## src/rtl/pdu_ctrl.sv

```systemverilog
// Debug/program-download controller: gates the CPU clock enable for step/run/breakpoint,
// services keypad IO handshakes and shows registers, memory and counters on the display.
module pdu_ctrl #(
   parameter int AW    = 32,
   parameter int RFAW  = 8,
   parameter int N_BRK = 4,
   localparam int IW   = (N_BRK > 1) ? $clog2(N_BRK) : 1
) (
   input  logic            clk,
   input  logic            rstn,
   input  logic            step,
   input  logic            cont,
   input  logic            chk,
   input  logic            ent,
   input  logic            del,
   input  logic [15:0]     hd,
   input  logic            brk_set,
   input  logic            brk_clr,
   input  logic [IW-1:0]   brk_idx,
   input  logic [AW-1:0]   pc,
   input  logic [AW-1:0]   rf_data,
   input  logic [AW-1:0]   m_data,
   input  logic            io_we,
   input  logic            io_rd,
   input  logic [AW-1:0]   io_dout,
   output logic [AW-1:0]   io_din,
   output logic            cpu_en,
   output logic            pause,
   output logic [RFAW-1:0] m_rf_addr,
   output logic [AW-1:0]   show,
   output logic [15:0]     led,
   output logic [AW-1:0]   run_cnt
);

   typedef enum logic [2:0] {
      S_IDLE,
      S_STEP,
      S_RUN,
      S_CHK,
      S_OUT,
      S_IN,
      S_RESUME
   } state_t;

   state_t          r_state;
   state_t          w_nxt;
   logic            r_first;
   logic            r_from_run;
   logic [AW-1:0]   r_ent;
   logic [AW-1:0]   r_out;
   logic [AW-1:0]   r_io_din;
   logic [AW-1:0]   r_chk_show;
   logic [AW-1:0]   r_run_cnt;
   logic [3:0]      r_mode;
   logic [RFAW-1:0] r_rf_addr;
   logic [AW-1:0]   r_brk_addr [N_BRK];
   logic [N_BRK-1:0] r_brk_en;

   logic            w_cpu_en;
   logic            w_bp_hit;
   logic [3:0]      w_dig;
   logic [AW-1:0]   w_show;
   logic [15:0]     w_led;

   // Lowest pressed key wins when several bits are set.
   always_comb begin
      w_dig = 4'd0;
      for (int i = 15; i >= 0; i--) begin
         if (hd[i]) w_dig = 4'(i);
      end
   end

   always_comb begin
      w_bp_hit = 1'b0;
      for (int k = 0; k < N_BRK; k++) begin
         if (r_brk_en[k] && (r_brk_addr[k] == pc)) w_bp_hit = 1'b1;
      end
   end

   always_comb begin
      w_nxt    = r_state;
      w_cpu_en = 1'b0;
      case (r_state)
         S_IDLE: begin
            if (io_we)      w_nxt = S_OUT;
            else if (io_rd) w_nxt = S_IN;
            else if (chk)   w_nxt = S_CHK;
            else if (step)  w_nxt = S_STEP;
            else if (cont)  w_nxt = S_RUN;
         end
         S_STEP: begin
            w_cpu_en = 1'b1;
            w_nxt    = S_IDLE;
         end
         S_RUN: begin
            // The first cycle skips the breakpoint so cont leaves a breakpoint pc.
            if (cont)                       w_nxt = S_IDLE;
            else if (io_we)                 w_nxt = S_OUT;
            else if (io_rd)                 w_nxt = S_IN;
            else if (w_bp_hit && !r_first)  w_nxt = S_IDLE;
            w_cpu_en = (w_nxt == S_RUN);
         end
         S_CHK: begin
            if (ent) w_nxt = S_IDLE;
         end
         S_OUT, S_IN: begin
            if (ent) w_nxt = S_RESUME;
         end
         S_RESUME: begin
            w_cpu_en = 1'b1;
            w_nxt    = r_from_run ? S_RUN : S_IDLE;
         end
         default: w_nxt = S_IDLE;
      endcase
   end

   always_comb begin
      w_show = r_ent;
      w_led  = pc[15:0];
      case (r_state)
         S_CHK: begin
            w_show = r_chk_show;
            w_led  = {12'b0, r_mode};
         end
         S_OUT: begin
            w_show = r_out;
            w_led  = r_out[15:0];
         end
         default: ;
      endcase
   end

   always_ff @(posedge clk) begin
      if (!rstn) begin
         r_state    <= S_IDLE;
         r_first    <= 1'b0;
         r_from_run <= 1'b0;
         r_ent      <= '0;
         r_out      <= '0;
         r_io_din   <= '0;
         r_chk_show <= '0;
         r_run_cnt  <= '0;
         r_mode     <= '0;
         r_rf_addr  <= '0;
         r_brk_en   <= '0;
         for (int k = 0; k < N_BRK; k++) r_brk_addr[k] <= '0;
      end else begin
         r_state <= w_nxt;
         r_first <= (w_nxt == S_RUN) && (r_state != S_RUN);

         if (del)
            r_ent <= r_ent >> 4;
         else if (hd != 16'd0)
            r_ent <= {r_ent[AW-5:0], w_dig};

         if ((w_nxt == S_OUT || w_nxt == S_IN) && (r_state == S_IDLE || r_state == S_RUN))
            r_from_run <= (r_state == S_RUN);
         if (w_nxt == S_OUT && r_state != S_OUT)
            r_out <= io_dout;
         if (r_state == S_IN && ent)
            r_io_din <= r_ent;

         if (w_cpu_en)
            r_run_cnt <= r_run_cnt + AW'(1);

         if (r_state == S_IDLE && w_nxt == S_CHK) begin
            r_mode    <= r_ent[15:12];
            r_rf_addr <= r_ent[RFAW-1:0];
         end else if (r_state == S_CHK) begin
            if (chk) begin
               case (r_mode)
                  4'd1: r_chk_show <= pc;
                  4'd2: begin
                     r_chk_show <= rf_data;
                     r_rf_addr  <= r_rf_addr + RFAW'(1);
                  end
                  4'd3: begin
                     r_chk_show <= m_data;
                     r_rf_addr  <= r_rf_addr + RFAW'(1);
                  end
                  4'd4: r_chk_show <= r_run_cnt;
                  default: ;
               endcase
            end
            if (step)
               r_rf_addr <= r_ent[RFAW-1:0];
         end

         if (brk_clr) begin
            r_brk_en <= '0;
         end else if (brk_set) begin
            for (int k = 0; k < N_BRK; k++) begin
               if (brk_idx == IW'(k)) begin
                  r_brk_addr[k] <= r_ent;
                  r_brk_en[k]   <= 1'b1;
               end
            end
         end
      end
   end

   assign cpu_en    = w_cpu_en;
   assign pause     = !(r_state == S_STEP || r_state == S_RUN || r_state == S_RESUME);
   assign show      = w_show;
   assign led       = w_led;
   assign io_din    = r_io_din;
   assign m_rf_addr = r_rf_addr;
   assign run_cnt   = r_run_cnt;

endmodule
```

## config.mk

```make
export PLATFORM = asap7
export DESIGN_NAME = pdu_ctrl
export DESIGN_NICKNAME = d
export VERILOG_FILES = /design/src/rtl/pdu_ctrl.sv
export SDC_FILE = /design/constraint.sdc
export NUM_CORES = 1
export LEC_CHECK = 0
export BUFFER_PORTS_ARGS = -buffer_cell BUFx2_ASAP7_75t_R
export CELL_PAD_IN_SITES_DETAIL_PLACEMENT = 1
export CELL_PAD_IN_SITES_GLOBAL_PLACEMENT = 1
export CORE_AREA = 1 1 22.9 23.1
export CORNER = BC
export DETAILED_ROUTE_END_ITERATION = 10
export DIE_AREA = 0 0 23.9 24.1
export MAX_ROUTING_LAYER = M5
export PLACE_DENSITY = 0.86
export SKIP_LAST_GASP = 1
export SLEW_MARGIN = 20
export SYNTH_ARGS = -nofsm -noshare
export SYNTH_HDL_FRONTEND = slang
export SYNTH_SLANG_ARGS = --single-unit
export TNS_END_PERCENT = 1
```

## constraint.sdc

```tcl
# times in ps, capacitances in fF
create_clock -name clk -period 630 [get_ports clk]
set_clock_uncertainty 10 [all_clocks]
set_input_delay 126 -clock clk [delete_from_list [all_inputs] [get_ports clk]]
set_output_delay 126 -clock clk [all_outputs]
set_load 0.5 [all_outputs]
```

==> flow_summary.ini, run 1 <==
[drt]
route.m3.wl_mm = 3.25
routed_wl_mm = 7.15
wl_m4_mm = 1.10
wl_per_cell_um = 3.41
dr.pass1.iters = 4
via_per_inst = 8.74
ant_nets = 0
drcViolationCount = 0
vias = 18300
wl_m2_mm = 2.58
drtIter0Drc = 602

[min_path]
worstHoldStart = r_brk_en[2]$_SDFFE_PP0P_
min_path_type = reg2reg
min_delay_worst_endpoint = r_brk_en[2]$_SDFFE_PP0P_
worstHoldPathCells = 1

[yosys]
synth.avg_cell_area_um2 = 0.132
syn_area_um2 = 237
synth_area_leader_cell = DFFHQNx1
yosys_register_bits = 309
ys_seq_area_share_pct = 38.0
ys_async_sr_fraction_pct = 0
yosys-top-cells-area = DFFHQNx1 38%, OAI21x1 7.1%, OA211x2 6.9%
netlist_instances = 1793
syn-num-nets = 1950
synth_cell_types = 35
ys.flop_type = DFFHQNx1
synth_top_area_share_pct = 38.0
ys.warnings.count = 1

[finish]
seq_area_um2 = 90.1
drive_above_1_share_pct = 33.6
final_cell_mix = 309 x DFFHQNx1, 277 x BUFx2, 158 x INVx1
fillers = 3171
diodes = 0
fin_cells = 2095
nNetsFinal = 2079
final_common_cell = DFFHQNx1
syn_to_final_growth_pct = 8.39
multi_input_area_um2 = 126

[cts]
cts.sinks = 309
cts_tree = built
clock_latency_ps = 70
h-tree-depth = 1
cts_buffers = 18
hold_buffers = 0
postCtsSetupRepairBufs = 0
clk_pin_slew_ps = 16
cts.repair.resized = 0
cts-root-buf = BUFx8
cts_buffer_depth = 3

[placed_design]
place_inst = 2064
routabilityCongestion = 0.677
dp_hpwl_mm = 5.27
port_buffers = 278
post-place-ws_ps = 143

[die]
core_um2 = 478
chipHeight_um = 24.1
start_util_pct = 49.6
fp.dieW_um = 23.9
fp-row-count = 81
dieArea_um2 = 576
io-pin-count = 279

[critical_path]
r2r_setup_slack_ps = 213
reg2reg_depth = 6
worstReg2RegEnd = r_chk_show[24]$_SDFFE_PN0P_
worst-setup-path-type = reg2out
path_delay_family = simple AND/OR/NAND/NOR gates
crit_buf_inv = 2
startpoint_type = register
required_ps = 494
critPathMaxFanout = 48
crit_arrival_ps = 370
crit_chain = INVx1 -> OR3x1 -> AND2x2 -> AO22x1 -> BUFx2
cp_slowest_cell = AND2x2
end_kind = output port
reg2reg_from = r_state[2]$_SDFF_PN0_
cpPeakStageDelay_ps = 74

[timing]
min_period_ps = 506
max_slew.worst_pin.slew_ps = 273
fin_crit_sh_pct = 80.3
final-setup-viol-count = 0
final_max_slew_viol_count = 0
relSlewSlack_pct = 14.8
finalSetupTns_ps = 0
finalWorstSetupSlack_ps = 124
rsz0062_at_grt = false
hold_viol = 0
fmaxAchievable_mhz = 1980

[power_and_ir_drop]
power_leakage_nw = 161
power_density_mw_per_mm2 = 6520
ir_drop_mv = 5.03

[global_routing]
grt_usage_pct = 18.7
grt_pass1_wl_mm = 10.3
grt_max_degree = 91
grt_pass1_vias = 16500
grt.busiest_layer = M2
gr-usage-m3_pct = 27.5
grt.overflow.total = 0
gr-usage-m4_pct = 5.56
grt_util_m2_pct = 34.5

[run_status]
status = completed

[flow_run]
max_cap_violations = 0
==> sequential cells by signal, indices dropped and copies added (netlist names) <==
register    flops
r_from_run      1
io_din         32
r_ent          32
r_chk_show     32
r_state         3
r_brk_addr    128
r_brk_en        4
m_rf_addr       8
run_cnt        32
r_out          32
r_mode          4
r_first         1
==> metal layers <==
layer	vias to the layer above	part of all wire [%]
M4	187	15
M6	0	0
M5	0	3.1
M3	1438	45
M2	10200	36
M1	6505	-
M7	-	0
==> cells by family (layout without fill, tap and decap cells) <==
kind of cell	Yosys count	after routing	share of synthesized area, %
compound gates	551	551	27.2
simple gates	487	487	18.7
flops	309	309	38.0
buf+inv	339	479	8.80
xor+xnor	107	107	7.32
==> final cells by class <==
cell class	instances	area share [%]
flip-flops and latches	309	35.1
well taps	162	1.84
clock inverters	6	0.363
inverters	159	2.72
multi-input cells	1145	49.1
repair buffers	289	8.31
clock buffers	25	2.61
==> worst max-delay path by stage <==
stage                                      from     end  slack (ps)  depth (start not counted)
after global placement                    pc[6]  cpu_en         144                          9
final                     r_state[2]$_SDFF_PN0_  led[7]         124                          5
after detailed placement                  pc[3]  cpu_en         143                          9
after floorplan                           pc[7]  cpu_en         177                          9
after global routing      r_state[2]$_SDFF_PN0_  led[7]         110                          5
after CTS                 r_state[2]$_SDFF_PN0_  led[6]         128                          5
==> where the power goes <==
| group | switching, mW | internal (mW) |
|---|---|---|
| clock network | 0.286 | 0.307 |
| logic | 0.141 | 0.131 |
| registers | 0.0307 | 0.781 |
| total | 0.458 | 1.22 |
==> cell usage after synthesis, drive strengths merged (2+ instances only) <==
master	number
OAI21	144
XNOR2	104
OR2	9
DFFHQN	309
AND2	58
XOR2	3
NOR3	3
AOI21	6
BUF	180
AND4	8
AO32	2
OAI22	48
AO21	101
OR3	160
OR4	36
NAND2	133
OA21	17
OR5	21
INV	159
AND3	26
AO221	39
AO22	52
NOR2	33
OA211	141
==> per-stage QoR <==
stage	instance area [um^2]	util (%)	power (mW)	hold slack, ps
final	257	53.7	1.68	25.4
after global routing	257	53.7	1.71	26.6
after CTS	257	53.7	1.67	25.5
after detailed placement	249	52.1	1.10	25.3
after global placement	249	52.1	1.10	25.2
after floorplan	237	-	1.03	23.2
(Power assumes the default switching activity.)
==> run 2: changes to the inputs <==
--- a/config.mk
+++ b/config.mk
@@ -5,15 +5,16 @@
 export SDC_FILE = /design/constraint.sdc
 export NUM_CORES = 1
 export LEC_CHECK = 0
+export ABC_AREA = 1
 export BUFFER_PORTS_ARGS = -buffer_cell BUFx2_ASAP7_75t_R
 export CELL_PAD_IN_SITES_DETAIL_PLACEMENT = 1
 export CELL_PAD_IN_SITES_GLOBAL_PLACEMENT = 1
-export CORE_AREA = 1 1 22.9 23.1
+export CORE_AREA = 1 1 24.8 25
 export CORNER = BC
 export DETAILED_ROUTE_END_ITERATION = 10
-export DIE_AREA = 0 0 23.9 24.1
+export DIE_AREA = 0 0 25.8 26
 export MAX_ROUTING_LAYER = M5
-export PLACE_DENSITY = 0.86
+export PLACE_DENSITY = 0.8
 export SKIP_LAST_GASP = 1
 export SLEW_MARGIN = 20
 export SYNTH_ARGS = -nofsm -noshare
==> constraint.sdc (replaced) <==
# times in ps, capacitances in fF
create_clock -name clk -period 470 [get_ports clk]
set_clock_uncertainty 10 [all_clocks]
set_input_delay 94 -clock clk [delete_from_list [all_inputs] [get_ports clk]]
set_output_delay 94 -clock clk [all_outputs]
set_load 0.5 [all_outputs]
==> flow_summary.ini, run 2 <==
[yosys]
synth_top_area_share_pct = 35.2
syn-num-nets = 2214
ys_seq_area_share_pct = 35.2
syn_area_um2 = 256
ys.warnings.count = 1
synth_common_cells = 361 x INVx1, 309 x DFFHQNx1, 215 x NOR2x1
synthMostInstantiatedCell = INVx1
netlist_instances = 2057
synth_area_leader_cell = DFFHQNx1
yosys_register_bits = 309
ys.flop_type = DFFHQNx1
synth_cell_types = 36
synth.avg_cell_area_um2 = 0.125
ys_async_sr_fraction_pct = 0
yosys-top-cells-area = DFFHQNx1 35%, NOR2x1 7.3%, NAND2x1 6.9%

[cts]
clock_latency_ps = 69
cts-root-buf = BUFx8
hold_buffers = 0
cts_buffers = 18
cts.sinks = 309
h-tree-depth = 1
postCtsSetupRepairBufs = 0
cts_buffer_depth = 3
cts_tree = built
clk_pin_slew_ps = 15
cts.repair.resized = 0

[finish]
final_common_cell = INVx1
syn_to_final_growth_pct = 9.84
nNetsFinal = 2407
regMostFlops = r_brk_addr
fillers = 3896
largest_register_ffs = 128
drive_above_1_share_pct = 28.6
final_core_util_pct = 49.9
fin_area_um2 = 282
final_cell_mix = 360 x INVx1, 309 x DFFHQNx1, 282 x BUFx2
diodes = 0

[critical_path]
crit_arrival_ps = 346
end_kind = output port
required_ps = 366
cp_slowest_cell = AND3x1
crit_chain = BUFx3 -> INVx1 -> AND3x1 -> NOR2x1 -> BUFx3 -> AO221x1 -> BUFx2
startpoint_type = register
reg2reg_depth = 12
critPathMaxFanout = 22
cpPeakStageDelay_ps = 49
crit_top_cell = BUFx3
worst-setup-path-type = reg2out

[timing]
relSlewSlack_pct = 46.8
finalSetupTns_ps = 0
rsz0062_at_grt = false
max_slew.worst_pin.slew_ps = 170
fmaxAchievable_mhz = 2220
min_period_ps = 450
finalWorstSetupSlack_ps = 19.5
final_max_slew_viol_count = 0
hold_viol = 0
final-setup-viol-count = 0
fin_crit_sh_pct = 95.8

[power_and_ir_drop]
total_power_mw = 2.38
power_leakage_nw = 175
ir_drop_mv = 3.40
power_density_mw_per_mm2 = 8440

[die]
dieArea_um2 = 671
start_util_pct = 45.4
chipHeight_um = 26
fp.dieW_um = 25.8
io-pin-count = 279
fp-row-count = 88
core_um2 = 565

[global_routing]
grt_max_degree = 104
grt_pass1_vias = 18500
grt_pass1_wl_mm = 11.3
grt.overflow.total = 0
grt_usage_pct = 17.7

[flow_run]
max_cap_violations = 0

[placed_design]
routabilityCongestion = 0.676
place_area_um2 = 274
port_buffers = 278
dp_hpwl_mm = 5.92
post-place-ws_ps = 51.8

[min_path]
worstHoldPathCells = 2
min_path_type = in2reg

[drt]
drtIter0Drc = 484
via_per_inst = 8.29
dr.pass1.iters = 4
ant_nets = 0
wl_per_cell_um = 3.21
routed_wl_mm = 7.82
vias = 20200
drcViolationCount = 0

[run_status]
status = completed
-- run 2: cell types whose count changed after synthesis, moves of 58 or more --
cell | before | now
OA21x2 | 17 | 106
XOR2x2 | 3 | 72
OAI21x1 | 144 | 36
INVx1 | 159 | 361
OA211x2 | 141 | 48
AO32x1 | 2 | 122
XNOR2x2 | 91 | 33
NAND2x1 | 133 | 203
OR3x1 | 159 | 0
NOR2x1 | 33 | 215
-- run 2: logic make-up (layout without fill, tap and decap cells) --
logic type / count (synthesis) / after routing / synth area share, %
AOI/OAI and AO/OA: 580 / 580 / 27.2
and+or+nand+nor: 560 / 560 / 20.4
buffers and inverters: 503 / 706 / 10.7
DFF: 309 / 309 / 35.2
xor gates and xnor gates: 105 / 105 / 6.57
-- run 2: per-stage QoR --
step	hold slack, ps	std cells
after CTS	26.8	2435
after global routing	26.8	2436
final	29.5	2436
after floorplan	29.1	2057
after global placement	30.4	2405
after detailed placement	30.7	2405
-- run 2: cell type report --
cell class                      instances  area (um^2)  area share, %
Clock buffer                           29         7.44           2.64
Clock inverter                          1       0.0729         0.0259
Inverter                              368         16.3           5.78
Multi-Input combinational cell       1245          139           49.4
Sequential cell                       309         90.1           32.0
Tap cell                              176         5.13           1.82
Timing Repair Buffer                  308         23.5           8.34
-- run 2: per-layer routing --
metal	GRT usage [%]	routed length, um	vias to the layer above
M1	-	-	7292
M2	31.2	2880	11300
M3	28.4	3830	1392
M4	3.49	893	175
M5	2.70	227	0
M6	-	0	0
M7	-	0	-
-- run 2: worst paths after layout --
| path | from | to | slack [ps] |
|---|---|---|---|
| hold reg to reg | run_cnt[13]$_SDFFE_PN0P_ | run_cnt[13]$_SDFFE_PN0P_ | 31 |
| setup / recovery | r_state[0]$_SDFF_PN0_ | show[3] | 20 |
| setup reg to reg | r_state[0]$_SDFF_PN0_ | r_out[21]$_SDFFE_PN0P_ | 80 |
| hold / removal | io_dout[17] | r_out[17]$_SDFFE_PN0P_ | 29 |
-- run 2: report_power, final --
group / switching (mW) / leakage (nW) / internal (mW)
logic: 0.269 / 117 / 0.202
clock network: 0.362 / 7.35 / 0.442
registers: 0.0410 / 50.8 / 1.06
total: 0.672 / 175 / 1.70
-- run 2: worst max-delay path, delay by kind of cell, from the launching register on --
family / cells / cell delay [ps]
AO/OA/AOI/OAI: 1 / 31
AND/OR/NAND/NOR: 2 / 97
flip-flops: 1 / 35
buffers and inverters: 4 / 105
